The PDK used here is IHP SG13G2 with a modified .lib file: the timing, capacitance and power values were changed, while the .lef, .gds and wire RC files are unchanged. All results below are for the modified .lib, and differ from what the original PDK gives.

**config.mk**
```make
export PLATFORM = ihp-sg13g2
export DESIGN_NAME = i_decode
export DESIGN_NICKNAME = d
export VERILOG_FILES = /design/src/rtl/mips_pkg.sv /design/src/rtl/reg_file.sv /design/src/rtl/i_decode.sv
export SDC_FILE = /design/constraint.sdc
export NUM_CORES = 2
export LEC_CHECK = 0
export ABC_CLOCK_PERIOD_IN_PS = 1350
export BUFFER_PORTS_ARGS = -buffer_cell sg13g2_buf_2
export CORE_MARGIN = 20
export CORE_UTILIZATION = 50
export DETAILED_ROUTE_END_ITERATION = 7
export LIB_FILES = /design/modified/sg13g2_stdcell_typ_1p20V_25C.lib
export PLACE_DENSITY = 0.69
export SLEW_MARGIN = 10
export SYNTH_ARGS = -nofsm -noshare
export SYNTH_HDL_FRONTEND = slang
export SYNTH_SLANG_ARGS = --single-unit
```
**constraint.sdc**
```tcl
create_clock -name clk -period 1.35 [get_ports clk]
set_input_delay 0.405 -clock clk [delete_from_list [all_inputs] [get_ports clk]]
set_output_delay 0.405 -clock clk [all_outputs]
set_load 0.02 [all_outputs]
```
**src/rtl/mips_pkg.sv**
```systemverilog
`default_nettype none
// ============================================================================
// Module   : mips_pkg
// Purpose  : Shared MIPS pipeline constants: opcodes, control-vector bit
//            positions, ALUOp encodings and the main control decoder.
// Revision : 1.0 - initial release
// ============================================================================
package mips_pkg;

  // Primary opcodes, IR[31:26]
  localparam logic [5:0] OP_RTYPE = 6'h00;
  localparam logic [5:0] OP_LW    = 6'h23;
  localparam logic [5:0] OP_SW    = 6'h2B;
  localparam logic [5:0] OP_BEQ   = 6'h04;

  // WB vector bit positions
  localparam int WB_REGWRITE = 1;
  localparam int WB_MEMTOREG = 0;

  // M vector bit positions
  localparam int M_BRANCH   = 2;
  localparam int M_MEMREAD  = 1;
  localparam int M_MEMWRITE = 0;

  // EX vector bit positions
  localparam int EX_REGDST   = 3;
  localparam int EX_ALUOP_HI = 2;
  localparam int EX_ALUOP_LO = 1;
  localparam int EX_ALUSRC   = 0;

  // ALUOp encodings
  localparam logic [1:0] ALUOP_ADD   = 2'b00;
  localparam logic [1:0] ALUOP_SUB   = 2'b01;
  localparam logic [1:0] ALUOP_FUNCT = 2'b10;

  typedef struct packed {
    logic [1:0] wb;
    logic [2:0] m;
    logic [3:0] ex;
  } ctrl_t;

  // Bubble: nothing written, no memory access, no branch
  localparam ctrl_t CTRL_NOP = '{wb: 2'b00, m: 3'b000, ex: 4'b0000};

  // Main control unit; unknown opcodes decode to a bubble
  function automatic ctrl_t decode_ctrl(input logic [5:0] op);
    ctrl_t c;
    c = CTRL_NOP;
    case (op)
      OP_RTYPE: begin
        c.wb[WB_REGWRITE]              = 1'b1;
        c.ex[EX_REGDST]                = 1'b1;
        c.ex[EX_ALUOP_HI:EX_ALUOP_LO]  = ALUOP_FUNCT;
      end
      OP_LW: begin
        c.wb[WB_REGWRITE]              = 1'b1;
        c.wb[WB_MEMTOREG]              = 1'b1;
        c.m[M_MEMREAD]                 = 1'b1;
        c.ex[EX_ALUOP_HI:EX_ALUOP_LO]  = ALUOP_ADD;
        c.ex[EX_ALUSRC]                = 1'b1;
      end
      OP_SW: begin
        c.m[M_MEMWRITE]                = 1'b1;
        c.ex[EX_ALUOP_HI:EX_ALUOP_LO]  = ALUOP_ADD;
        c.ex[EX_ALUSRC]                = 1'b1;
      end
      OP_BEQ: begin
        c.m[M_BRANCH]                  = 1'b1;
        c.ex[EX_ALUOP_HI:EX_ALUOP_LO]  = ALUOP_SUB;
      end
      default: c = CTRL_NOP;
    endcase
    return c;
  endfunction

endpackage
`default_nettype wire

```
**src/rtl/reg_file.sv**
```systemverilog
`default_nettype none
// ============================================================================
// Module   : reg_file
// Purpose  : 32 x WIDTH register file, two combinational read ports, one
//            write port, $0 hardwired to zero, optional WB->read bypass.
// Revision : 1.0 - initial release
// ============================================================================
module reg_file #(
  parameter int WIDTH  = 32,
  parameter bit BYPASS = 1'b1
) (
  input  logic             clk,
  input  logic             rst_n,
  input  logic             we_i,
  input  logic [4:0]       waddr_i,
  input  logic [WIDTH-1:0] wdata_i,
  input  logic [4:0]       raddr_a_i,
  input  logic [4:0]       raddr_b_i,
  output logic [WIDTH-1:0] rdata_a_o,
  output logic [WIDTH-1:0] rdata_b_o
);

  logic [WIDTH-1:0] regs_q [32];
  logic             wr_en;
  logic             fwd_a;
  logic             fwd_b;

  // $0 is never written, so entry 0 stays at its reset value of zero
  assign wr_en = we_i && (waddr_i != 5'd0);

  // Register array: cleared asynchronously, written on the rising edge
  always_ff @(posedge clk or negedge rst_n) begin
    if (!rst_n) begin
      for (int i = 0; i < 32; i++) regs_q[i] <= '0;
    end else if (wr_en) begin
      regs_q[waddr_i] <= wdata_i;
    end
  end

  generate
    if (BYPASS) begin : g_bypass
      assign fwd_a = wr_en && (waddr_i == raddr_a_i);
      assign fwd_b = wr_en && (waddr_i == raddr_b_i);
    end else begin : g_no_bypass
      assign fwd_a = 1'b0;
      assign fwd_b = 1'b0;
    end
  endgenerate

  // Read ports: $0 reads zero, a same-cycle write wins when bypass is on
  always_comb begin
    rdata_a_o = '0;
    rdata_b_o = '0;
    if (raddr_a_i != 5'd0) rdata_a_o = fwd_a ? wdata_i : regs_q[raddr_a_i];
    if (raddr_b_i != 5'd0) rdata_b_o = fwd_b ? wdata_i : regs_q[raddr_b_i];
  end

endmodule
`default_nettype wire

```
**src/rtl/i_decode.sv**
```systemverilog
`default_nettype none
// ============================================================================
// Module   : i_decode
// Purpose  : MIPS ID stage. Decodes IF/ID, reads the register file,
//            sign-extends the immediate and registers the ID/EX latch.
// Revision : 1.0 - initial release
// ============================================================================
module i_decode
  import mips_pkg::*;
#(
  parameter int WIDTH  = 32,
  parameter bit BYPASS = 1'b1
) (
  input  logic             clk,
  input  logic             rst_n,
  input  logic [31:0]      IF_ID_IR,
  input  logic [WIDTH-1:0] IF_ID_NPC,
  input  logic             PCSrc,
  input  logic             MEM_WB_RegWrite,
  input  logic [4:0]       MEM_WB_Writereg,
  input  logic [WIDTH-1:0] MEM_WB_Writedata,
  output logic [1:0]       ID_EX_WB,
  output logic [2:0]       ID_EX_M,
  output logic [3:0]       ID_EX_EX,
  output logic [WIDTH-1:0] ID_EX_NPC,
  output logic [WIDTH-1:0] ID_EX_A,
  output logic [WIDTH-1:0] ID_EX_B,
  output logic [WIDTH-1:0] ID_EX_IMM,
  output logic [4:0]       ID_EX_rt,
  output logic [4:0]       ID_EX_rd
);

  ctrl_t            ctrl_d, ctrl_q;
  logic [WIDTH-1:0] a_d, b_d, imm_d;
  logic [WIDTH-1:0] npc_q, a_q, b_q, imm_q;
  logic [4:0]       rt_q, rd_q;

  reg_file #(
    .WIDTH  (WIDTH),
    .BYPASS (BYPASS)
  ) u_reg_file (
    .clk       (clk),
    .rst_n     (rst_n),
    .we_i      (MEM_WB_RegWrite),
    .waddr_i   (MEM_WB_Writereg),
    .wdata_i   (MEM_WB_Writedata),
    .raddr_a_i (IF_ID_IR[25:21]),
    .raddr_b_i (IF_ID_IR[20:16]),
    .rdata_a_o (a_d),
    .rdata_b_o (b_d)
  );

  assign imm_d = {{(WIDTH-16){IF_ID_IR[15]}}, IF_ID_IR[15:0]};

  // Control decode; a taken branch downstream turns this slot into a bubble
  always_comb begin
    ctrl_d = decode_ctrl(IF_ID_IR[31:26]);
    if (PCSrc) ctrl_d = CTRL_NOP;
  end

  // ID/EX pipeline latch
  always_ff @(posedge clk or negedge rst_n) begin
    if (!rst_n) begin
      ctrl_q <= CTRL_NOP;
      npc_q  <= '0;
      a_q    <= '0;
      b_q    <= '0;
      imm_q  <= '0;
      rt_q   <= '0;
      rd_q   <= '0;
    end else begin
      ctrl_q <= ctrl_d;
      npc_q  <= IF_ID_NPC;
      a_q    <= a_d;
      b_q    <= b_d;
      imm_q  <= imm_d;
      rt_q   <= IF_ID_IR[20:16];
      rd_q   <= IF_ID_IR[15:11];
    end
  end

  assign ID_EX_WB  = ctrl_q.wb;
  assign ID_EX_M   = ctrl_q.m;
  assign ID_EX_EX  = ctrl_q.ex;
  assign ID_EX_NPC = npc_q;
  assign ID_EX_A   = a_q;
  assign ID_EX_B   = b_q;
  assign ID_EX_IMM = imm_q;
  assign ID_EX_rt  = rt_q;
  assign ID_EX_rd  = rd_q;

endmodule
`default_nettype wire

```
**ihp-sg13g2_excerpts/config.mk**
```make
# Some lines of ihp-sg13g2/config.mk
# The design's config.mk overrides what is set with ?=.
export DONT_USE_CELLS += \
sg13g2_lgcp_1 \
sg13g2_sighold \
sg13g2_slgcp_1 \
sg13g2_dfrbp_2
export CORE_MARGIN ?= 17.5
export PLACE_DENSITY ?= 0.65
export MIN_ROUTING_LAYER    ?= Metal2
export MAX_ROUTING_LAYER    ?= Metal5
```
**ihp-sg13g2_excerpts/tech.lef**
```lef
# Some lines of ihp-sg13g2/lef/sg13g2_tech.lef
LAYER Metal2
  TYPE ROUTING ;
  DIRECTION VERTICAL ;
  PITCH 0.48 ;
  WIDTH 0.20 ;
END Metal2
LAYER Metal3
  TYPE ROUTING ;
  DIRECTION HORIZONTAL ;
  PITCH 0.42 ;
  WIDTH 0.20 ;
END Metal3
LAYER Metal4
  TYPE ROUTING ;
  DIRECTION VERTICAL ;
  PITCH 0.48 ;
  WIDTH 0.20 ;
END Metal4
LAYER Metal5
  TYPE ROUTING ;
  DIRECTION HORIZONTAL ;
  PITCH 0.42 ;
  WIDTH 0.20 ;
END Metal5
# Some lines of ihp-sg13g2/lef/sg13g2_stdcell.lef
SITE CoreSite
  CLASS CORE ;
  SIZE 0.48 BY 3.78 ;
END CoreSite
```
**ihp-sg13g2_excerpts/setRC.tcl**
```tcl
# Some lines of ihp-sg13g2/setRC.tcl
# Resistance in kohm and capacitance in pF, per um of wire. Final timing uses extracted values instead.
set_layer_rc -layer Metal2 -resistance 2.53519E-03 -capacitance 1.69121E-04
set_layer_rc -layer Metal3 -resistance 1.54329E-03 -capacitance 1.82832E-04
set_layer_rc -layer Metal4 -resistance 6.31424E-04 -capacitance 1.66454E-04
set_layer_rc -layer Metal5 -resistance 6.84051E-04 -capacitance 8.57431E-05
set_wire_rc -signal -resistance 2.07259E-03 -capacitance 1.73072E-04
set_wire_rc -clock -resistance 2.48603E-03 -capacitance 1.44812E-04
```
**ihp-sg13g2_excerpts/modified/cells.lib**
```liberty
/* modified .lib (not the original values) */
/* An excerpt, not the whole library; the values are the modified ones that the flow read. Cells:
   for some kinds of gate, the type with the most total area after synthesis. Some cells of the
   worst setup path after synthesis are included. Some of that path's arcs have their delay table,
   with only the index points near the path's slews and loads. Where several tables fit an arc's
   edges, the slowest sets its delay; tables that set no delay on this path are left out. The other
   tables are samples, cut to their first index points. Everything else is left out. */
/* /design/modified/sg13g2_stdcell_typ_1p20V_25C.lib (modified) */
library (sg13g2_stdcell_typ_1p20V_25C) {
  delay_model : table_lookup;
  capacitive_load_unit (1,pf);
  leakage_power_unit : "1pW";
  time_unit : "1ns";
  voltage_unit : "1V";
  nom_voltage : 1.2;
  power_lut_template (POWER_7x7ds1) {
    variable_1 : input_transition_time;
    variable_2 : total_output_net_capacitance;
  }
  lu_table_template (TIMING_DELAY_7x7ds1) {
    variable_1 : input_net_transition;
    variable_2 : total_output_net_capacitance;
  }
  power_lut_template (passive_POWER_7x1ds1) {
    variable_1 : input_transition_time;
  }
  cell (sg13g2_a221oi_1) {
    area : 14.5152;
    cell_leakage_power : 282.562;
    pin (Y) {
      direction : "output";
      function : "!((A1*A2)+(B1*B2)+C1)";
      max_capacitance : 0.3;
      timing () {
        related_pin : "A2";
        timing_sense : negative_unate;
        timing_type : combinational;
        when : "(A1 * B1 * !B2 * !C1)";
        cell_rise (TIMING_DELAY_7x7ds1) {
          index_1 ("0.0186, 0.0966");
          index_2 ("0.001, 0.0234, 0.039");
          values ( \
            "0.111504, 0.299182, 0.428178", \
            "0.139955, 0.328815, 0.458006" \
          );
        }
      }
    }
    pin (A1) {
      direction : "input";
      capacitance : 0.00210625;
    }
    pin (A2) {
      direction : "input";
      capacitance : 0.00213175;
    }
    pin (B1) {
      direction : "input";
      capacitance : 0.00207642;
    }
    pin (B2) {
      direction : "input";
      capacitance : 0.00214462;
    }
    pin (C1) {
      direction : "input";
      capacitance : 0.00202769;
    }
  }
  cell (sg13g2_and2_1) {
    area : 9.072;
    cell_leakage_power : 308.246;
    pin (X) {
      direction : "output";
      function : "(A*B)";
      max_capacitance : 0.3;
      timing () {
        related_pin : "A";
        timing_sense : positive_unate;
        timing_type : combinational;
        cell_rise (TIMING_DELAY_7x7ds1) {
          index_1 ("0.0186, 0.0966");
          index_2 ("0.001, 0.0234");
          values ( \
            "0.0590048, 0.120223", \
            "0.0876536, 0.149738" \
          );
        }
      }
    }
    pin (A) {
      direction : "input";
      capacitance : 0.0021866;
    }
    pin (B) {
      direction : "input";
      capacitance : 0.00218106;
    }
  }
  cell (sg13g2_buf_16) {
    area : 45.36;
    pin (X) {
      direction : "output";
      function : "A";
      max_capacitance : 4.8;
      timing () {
        related_pin : "A";
        timing_sense : positive_unate;
        timing_type : combinational;
        cell_rise (TIMING_DELAY_7x7ds1) {
          index_1 ("0.0186, 0.0966");
          index_2 ("0.001, 0.3744");
          values ( \
            "0.0526114, 0.122145", \
            "0.0879934, 0.158649" \
          );
        }
      }
    }
    pin (A) {
      direction : "input";
      capacitance : 0.0134694;
    }
  }
  cell (sg13g2_buf_4) {
    area : 14.5152;
    pin (X) {
      direction : "output";
      function : "A";
      max_capacitance : 1.2;
      timing () {
        related_pin : "A";
        timing_sense : positive_unate;
        timing_type : combinational;
        cell_rise (TIMING_DELAY_7x7ds1) {
          index_1 ("0.0186, 0.0966");
          index_2 ("0.001, 0.0936, 0.156");
          values ( \
            "0.0666109, 0.137684, 0.179064", \
            "0.105808, 0.177993, 0.219158" \
          );
        }
      }
    }
    pin (A) {
      direction : "input";
      capacitance : 0.0029247;
    }
  }
  cell (sg13g2_buf_8) {
    area : 23.5872;
    cell_leakage_power : 893.57;
    pin (X) {
      direction : "output";
      function : "A";
      max_capacitance : 2.4;
      timing () {
        related_pin : "A";
        timing_sense : positive_unate;
        timing_type : combinational;
        cell_rise (TIMING_DELAY_7x7ds1) {
          index_1 ("0.0186, 0.0966");
          index_2 ("0.001, 0.1872");
          values ( \
            "0.0525182, 0.120988", \
            "0.0880578, 0.157633" \
          );
        }
      }
      internal_power () {
        related_pin : "A";
        rise_power (POWER_7x7ds1) {
          index_1 ("0.0186, 0.0966, 0.174");
          index_2 ("0.001, 0.1872");
          values ( \
            "0.0453944, 0.0505861", \
            "0.0445002, 0.0480926", \
            "0.045059, 0.0473407" \
          );
        }
      }
    }
    pin (A) {
      direction : "input";
      capacitance : 0.00676697;
    }
  }
  cell (sg13g2_dfrbpq_1) {
    area : 48.9888;
    cell_leakage_power : 1215.03;
    pin (Q) {
      direction : "output";
      function : "IQ";
      max_capacitance : 0.3;
      timing () {
        related_pin : "CLK";
        timing_sense : non_unate;
        timing_type : rising_edge;
        cell_rise (TIMING_DELAY_7x7ds1) {
          index_1 ("0.0186, 0.0966");
          index_2 ("0.001, 0.0234");
          values ( \
            "0.090661, 0.128502", \
            "0.112452, 0.150627" \
          );
        }
      }
    }
    pin (CLK) {
      direction : "input";
      capacitance : 0.00229883;
      internal_power () {
        rise_power (passive_POWER_7x1ds1) {
          index_1 ("0.0186, 0.0966, 0.174");
          values ( \
            "0.0123724, 0.0119398, 0.0119693" \
          );
        }
      }
    }
    pin (D) {
      direction : "input";
      capacitance : 0.00117828;
    }
    pin (RESET_B) {
      direction : "input";
      capacitance : 0.00422193;
    }
    ff (IQ,IQN) {
      clear : "RESET_B'";
      clocked_on : "CLK";
      next_state : "D";
    }
  }
  cell (sg13g2_inv_1) {
    area : 5.4432;
    cell_leakage_power : 149.948;
    pin (Y) {
      direction : "output";
      function : "!(A)";
      max_capacitance : 0.3;
      timing () {
        related_pin : "A";
        timing_sense : negative_unate;
        timing_type : combinational;
        cell_rise (TIMING_DELAY_7x7ds1) {
          index_1 ("0.0186, 0.0966, 0.174");
          index_2 ("0.001, 0.0234, 0.039");
          values ( \
            "0.0119275, 0.0492402, 0.0743195", \
            "0.0231034, 0.0738798, 0.0999584", \
            "0.0286864, 0.0933974, 0.122517" \
          );
        }
      }
    }
    pin (A) {
      direction : "input";
      capacitance : 0.00278143;
    }
  }
  cell (sg13g2_mux2_1) {
    area : 18.144;
    cell_leakage_power : 514.849;
    pin (X) {
      direction : "output";
      function : "(!S*A0)+(S*A1)";
      max_capacitance : 0.3;
      timing () {
        related_pin : "A1";
        timing_sense : positive_unate;
        timing_type : combinational;
        cell_fall (TIMING_DELAY_7x7ds1) {
          index_1 ("0.0186, 0.0966, 0.174");
          index_2 ("0.001, 0.0234, 0.039");
          values ( \
            "0.0795347, 0.14085, 0.171614", \
            "0.105514, 0.167638, 0.198562", \
            "0.125213, 0.189081, 0.22023" \
          );
        }
      }
      internal_power () {
        related_pin : "S";
        rise_power (POWER_7x7ds1) {
          index_1 ("0.0186, 0.0966");
          index_2 ("0.001, 0.0234");
          values ( \
            "0.00789679, 0.00822791", \
            "0.00781732, 0.00813166" \
          );
        }
      }
    }
    pin (A0) {
      direction : "input";
      capacitance : 0.00241908;
    }
    pin (A1) {
      direction : "input";
      capacitance : 0.00250961;
    }
    pin (S) {
      direction : "input";
      capacitance : 0.00439377;
    }
  }
  cell (sg13g2_mux4_1) {
    area : 38.1024;
    pin (X) {
      direction : "output";
      function : "(A0*(!S0*!S1))+(A1*(S0*!S1))+(A2*(!S0*S1))+(A3*(S0*S1))";
      max_capacitance : 0.3;
      timing () {
        related_pin : "S0";
        timing_sense : negative_unate;
        timing_type : combinational;
        when : "(A2 * !A3 * S1)";
        cell_fall (TIMING_DELAY_7x7ds1) {
          index_1 ("0.0186, 0.0966");
          index_2 ("0.001, 0.0234");
          values ( \
            "0.159765, 0.226139", \
            "0.192231, 0.258489" \
          );
        }
      }
    }
    pin (A0) {
      direction : "input";
      capacitance : 0.00242069;
    }
    pin (A1) {
      direction : "input";
      capacitance : 0.00240097;
    }
    pin (A2) {
      direction : "input";
      capacitance : 0.00241951;
    }
    pin (A3) {
      direction : "input";
      capacitance : 0.00247324;
    }
    pin (S0) {
      direction : "input";
      capacitance : 0.00717644;
    }
    pin (S1) {
      direction : "input";
      capacitance : 0.0043657;
    }
  }
  cell (sg13g2_nand2_1) {
    area : 7.2576;
    cell_leakage_power : 137.305;
    pin (Y) {
      direction : "output";
      function : "!(A*B)";
      max_capacitance : 0.3;
      timing () {
        related_pin : "A";
        timing_sense : negative_unate;
        timing_type : combinational;
        cell_rise (TIMING_DELAY_7x7ds1) {
          index_1 ("0.0186, 0.0966");
          index_2 ("0.001, 0.0234, 0.039");
          values ( \
            "0.0231724, 0.0885975, 0.132698", \
            "0.0445797, 0.132103, 0.177777" \
          );
        }
      }
    }
    pin (A) {
      direction : "input";
      capacitance : 0.00207787;
    }
    pin (B) {
      direction : "input";
      capacitance : 0.00214425;
    }
  }
  cell (sg13g2_nor2_1) {
    area : 7.2576;
    cell_leakage_power : 111.947;
    pin (Y) {
      direction : "output";
      function : "!(A+B)";
      max_capacitance : 0.3;
      timing () {
        related_pin : "A";
        timing_sense : negative_unate;
        timing_type : combinational;
        cell_rise (TIMING_DELAY_7x7ds1) {
          index_1 ("0.0186, 0.0966");
          index_2 ("0.001, 0.0234");
          values ( \
            "0.0302025, 0.1245", \
            "0.0472396, 0.146909" \
          );
        }
      }
    }
    pin (A) {
      direction : "input";
      capacitance : 0.00197644;
    }
    pin (B) {
      direction : "input";
      capacitance : 0.00189739;
    }
  }
  cell (sg13g2_o21ai_1) {
    area : 9.072;
    cell_leakage_power : 257.079;
    pin (Y) {
      direction : "output";
      function : "!((A1+A2)*B1)";
      max_capacitance : 0.3;
      timing () {
        related_pin : "A1";
        timing_sense : negative_unate;
        timing_type : combinational;
        cell_fall (TIMING_DELAY_7x7ds1) {
          index_1 ("0.0966, 0.174, 0.3294");
          index_2 ("0.001, 0.0234, 0.039");
          values ( \
            "0.0468558, 0.112995, 0.15471", \
            "0.057527, 0.132031, 0.175394", \
            "0.0713408, 0.162911, 0.211169" \
          );
        }
      }
    }
    pin (A1) {
      direction : "input";
      capacitance : 0.0032704;
    }
    pin (A2) {
      direction : "input";
      capacitance : 0.00324038;
    }
    pin (B1) {
      direction : "input";
      capacitance : 0.00311334;
    }
  }
  cell (sg13g2_or4_1) {
    area : 14.5152;
    cell_leakage_power : 274.281;
    pin (X) {
      direction : "output";
      function : "(A+B+C+D)";
      max_capacitance : 0.3;
      timing () {
        related_pin : "A";
        timing_sense : positive_unate;
        timing_type : combinational;
        cell_rise (TIMING_DELAY_7x7ds1) {
          index_1 ("0.0186, 0.0966");
          index_2 ("0.001, 0.0234");
          values ( \
            "0.0425565, 0.0864303", \
            "0.0696969, 0.113474" \
          );
        }
      }
    }
    pin (A) {
      direction : "input";
      capacitance : 0.00199264;
    }
    pin (B) {
      direction : "input";
      capacitance : 0.00192281;
    }
    pin (C) {
      direction : "input";
      capacitance : 0.00189758;
    }
    pin (D) {
      direction : "input";
      capacitance : 0.00183436;
    }
  }
  cell (sg13g2_xor2_1) {
    area : 14.5152;
    cell_leakage_power : 338.215;
    pin (X) {
      direction : "output";
      function : "(A^B)";
      max_capacitance : 0.3;
      timing () {
        related_pin : "A";
        timing_sense : non_unate;
        timing_type : combinational;
        cell_rise (TIMING_DELAY_7x7ds1) {
          index_1 ("0.0186, 0.0966");
          index_2 ("0.001, 0.0234");
          values ( \
            "0.0563772, 0.18304", \
            "0.083846, 0.214816" \
          );
        }
      }
    }
    pin (A) {
      direction : "input";
      capacitance : 0.00430895;
    }
    pin (B) {
      direction : "input";
      capacitance : 0.00385171;
    }
  }
}
```
(results with the modified .lib)
[The excerpt's cells in the synthesized netlist]
Instances and area
  dfrbpq_1: count 1115, area of all instances 54622.5 µm²
  mux2_1: count 1232, area of all instances 22353.4 µm²
  mux4_1: count 407, area of all instances 15507.7 µm²
  buf_8: count 185, area of all instances 4363.6 µm²
  a221oi_1: count 104, area of all instances 1509.6 µm²
  buf_4: count 94, area of all instances 1364.4 µm²
  nor2_1: count 160, area of all instances 1161.2 µm²
  o21ai_1: count 127, area of all instances 1152.1 µm²
  nand2_1: count 113, area of all instances 820.1 µm²
  or4_1: count 26, area of all instances 377.4 µm²
  buf_16: count 8, area of all instances 362.9 µm²
  and2_1: count 37, area of all instances 335.7 µm²
  xor2_1: count 5, area of all instances 72.6 µm²
  inv_1: count 7, area of all instances 38.1 µm²
  types not in the excerpt (18): count 573, area of all instances 5184.9 µm²
  total: count 4193, area of all instances 109226.2 µm²

[Slew, load and delay along the worst setup path after synthesis]
No wires, ideal clock.
Launch
  kind: input to register
  arrival at the input port: 0.4050 ns
Arc by arc
  buf_4: timing arc A->X, transitions rise->rise, slew at the input 0.0000 ns, load 0.0088 pF, cell delay 0.0632 ns, arrival at the output 0.4682 ns
  buf_8: timing arc A->X, transitions rise->rise, slew at the input 0.0242 ns, load 0.0497 pF, cell delay 0.0730 ns, arrival at the output 0.5412 ns
  buf_16: timing arc A->X, transitions rise->rise, slew at the input 0.0358 ns, load 0.0546 pF, cell delay 0.0704 ns, arrival at the output 0.6117 ns
  buf_8: timing arc A->X, transitions rise->rise, slew at the input 0.0265 ns, load 0.0814 pF, cell delay 0.0857 ns, arrival at the output 0.6974 ns
  mux4_1: timing arc S0->X, transitions rise->fall, slew at the input 0.0503 ns, load 0.0025 pF, cell delay 0.1773 ns, arrival at the output 0.8747 ns
  mux2_1: timing arc A1->X, transitions fall->fall, slew at the input 0.0303 ns, load 0.0021 pF, cell delay 0.0864 ns, arrival at the output 0.9612 ns
  a221oi_1: timing arc A2->Y, transitions fall->rise, slew at the input 0.0270 ns, load 0.0034 pF, cell delay 0.1344 ns, arrival at the output 1.0955 ns
  o21ai_1: timing arc A1->Y, transitions rise->fall, slew at the input 0.1054 ns, load 0.0012 pF, cell delay 0.0486 ns, arrival at the output 1.1442 ns
End of the path
  arrival time: 1.1442 ns
  required time: 1.2809 ns
  path slack: 0.1368 ns

(results with the modified .lib)
==> reports/results.ini <==
[global_routing]
use_metal3=0.222
grt_start_max_net_pins=17
top_usage_layer=Metal2
track_usage=0.133
grtUsagemetal4=0.00605
grt_overflow=0
antenna_found_initial=1
grt_pass1_wl_um=387000
grt_pass1_vias=43500
metal2_usage=0.312

[final_layout]
fillers=10300
antennaDiodeCount=0
multi_input_area_mm2=0.0465
seq_area_mm2=0.0546
final-instance-count-excl-fill=5486
drive_gt1_frac=0.201
syn_to_final_growth_pct=13.4
nets=5580
fin_area_mm2=0.124

[outcome]
outcome=complete, but fails checks
violations=fanout limit, setup timing

[timing]
period_needed_ns=1.48
finalCritPeriodShare=1.09
slew_viol_final=0
fin_skew_ns=0.0118
setup-violations-final=17
hold_violations=0
rsz0062_at_grt=yes
worst_slew_pin_slew_ns=0.381
worst_slack_ns=-0.126
drv_fanout=1
relSlewSlack=0.848
fmax_mhz=677

[power_and_ir_drop]
worst_ir_drop_vdd_uv=18500
cellPowerDensity_mw_per_mm2=882
leakage_uw=11.5
p_int_uw=92500
pwr-share-comb=0.104
swShare=0.153
power_switching_uw=16700
clkPwrFrac=0.329
p_seq_frac=0.567

[logic_synthesis]
ys_ff_latch=1115
synth_compound_area_frac=0.0272
synth_cell_types=32
synthXorXnorAreaFrac=0.00120
yosysSeqAreaShare=0.500
netlist_area_mm2=0.109
synth_top_area_share=0.500
synth_nets=4298
syn_inst=4193
yosysWarnings=1
synth_common_cells=1232 x mux2_1, 1115 x dfrbpq_1, 407 x mux4_1, 185 x buf_8, 179 x buf_1
synthFlopType=dfrbpq_1
synth_comb_area_leader=multiplexers
postSynthAreaPerCell_um2=26.0
synth_area_leaders=dfrbpq_1 50%, mux2_1 20%, mux4_1 14%
yosysMostFrequentCell=mux2_1
yosys.area.top_type=dfrbpq_1
muxShareOfSynthArea=0.347
synthSimpleGateAreaFrac=0.0505

[routing]
drc=0
via_per_inst=7.63
first_iter_violations=3093
wl_um=274000
wl_per_cell_um=50.0
dr_total_vias=41900
antenna_left=0
dr.pass1.iters=5

[placed_design]
place.gp.congestion=0.534
placed_cells=5281
hpwl_um=211000
port_buffers=251
place_area_mm2=0.115

[worst_setup_path]
end_kind=flop
arrival_ns=1.78
worstPathRequired_ns=1.65
startpoint_type=primary input
timing.setup.critical_path_class=in2reg
worstPathMaxFanout=6

[cts]
hold_buffers=0
clock_path_buffers=4
htreeDepth=5
cts_root_buf=buf_16
numCtsBuffers=189
path_clk_slew_ns=0.02
clock_latency_ns=0.37
cts_sinks=1115
cts_tree=built

[worst_hold_path]
hp-class=in2reg

[floorplan]
ios=252
die_h_um=507
rows=122
start_util=0.507
core_region_area_mm2=0.215
tap-cell-count=0
die_w_um=507
dieArea_mm2=0.257

[job]
max-cap-violations=0

[area by class of cell]
cell class | instances | area share
multi-input combinational | 2529 | 0.376
sequential | 1115 | 0.441
clock inverter | 1 | 0.0000879
timing repair buffer | 1633 | 0.109
clock buffer | 201 | 0.0736
inverter | 7 | 0.000308
[stage by stage]
step	setup TNS (ns)	total power, uW	util	hold slack [ns]	setup slack (ns)
after floorplan	0	69000	-	0.164	0.137
after global placement	-195.42	72900	0.532	0.174	-0.535
after detailed placement	-208.28	73200	0.532	0.184	-0.543
after CTS	-0.0152	109000	0.575	0.0155	-0.0152
after global routing	-0.0832	112000	0.575	0.00947	-0.0782
final	-0.389	109000	0.575	0.109	-0.126
[flip-flops by register name (all words and copies together), names as in the netlist]
register           count
ID_EX_M                2
ID_EX_WB               1
ID_EX_rt               5
ID_EX_IMM             12
ID_EX_NPC             32
ID_EX_EX               3
ID_EX_A               32
ID_EX_rd               4
ID_EX_B               32
u_reg_file.regs_q    992
[path summary, 6_finish.rpt]
check / from / end / slack (ns) / cells past startpoint
max in group asynchronous: rst_n / u_reg_file.regs_q[571]$_DFFE_PN0P_ / 0.17 / 6
setup / recovery: IF_ID_IR[23] / ID_EX_A[15]$_DFF_PN0_ / -0.13 / 10
setup reg to reg: u_reg_file.regs_q[399]$_DFFE_PN0P_ / ID_EX_A[15]$_DFF_PN0_ / 0.25 / 6
min in group asynchronous: rst_n / u_reg_file.regs_q[388]$_DFFE_PN0P_ / 0.46 / 2
hold / removal: IF_ID_NPC[11] / ID_EX_NPC[11]$_DFF_PN0_ / 0.11 / 1
hold reg to reg: u_reg_file.regs_q[895]$_DFFE_PN0P_ / u_reg_file.regs_q[895]$_DFFE_PN0P_ / 0.18 / 2
[per-layer routing]
| metal | wire, um | share of wire | up-vias |
|---|---|---|---|
| Metal1 | - | - | 19600 |
| Metal2 | 134000 | 0.49 | 20800 |
| Metal3 | 127000 | 0.46 | 1446 |
| Metal4 | 12600 | 0.046 | 32 |
| Metal5 | 364 | 0.0013 | - |
[layout by cell type, fill, tap and decap left out, types with 20 or more instances in the layout]
master    instances
nor4_1           29
nand2b_1         81
nor2_1          160
buf_16          201
o21ai_1         127
nor3_1           55
nand4_1          24
mux2_1         1232
nand2_1         113
or4_1            26
buf_1           747
a221oi_1        104
and2_1           37
mux4_1          407
nand3_1          29
dfrbpq_1       1115
nor2b_1          20
buf_2           875
[critical path: stages]
cell	delay, ns
buf_2	0.14
buf_4	0.16
xnor2_1	0.09
nand4_1	0.12
buf_1	0.10
or3_1	0.14
buf_2	0.09
nand3_1	0.06
nand3_1	0.33
buf_2	0.15
[cell families after synthesis]
logic type / count (synthesis)
AO/OA/AOI/OAI: 261
XOR/XNOR: 9
buffers and inverters: 549
flip-flops: 1115
multiplexers: 1639
AND/OR/NAND/NOR: 620
[repair_timing]
| action | 4_1_cts | 5_1_grt |
|---|---|---|
| endpoints found under the setup margin | 9 | 24 |
| pin swaps | 3 | 3 |
| setup buffers | 1 | 2 |
| gates resized for setup | 9 | 17 |
[power by group through the flow]
stage / sequential, uW / combinational (uW) / clock [uW]
floorplan: 61000 / 8020 / 0
global placement: 62000 / 10900 / 0
detailed placement: 62100 / 11100 / 0
CTS: 61800 / 11200 / 35800
global route: 62300 / 12100 / 37100
finish: 61900 / 11400 / 35900
(Power assumes the default switching activity.)
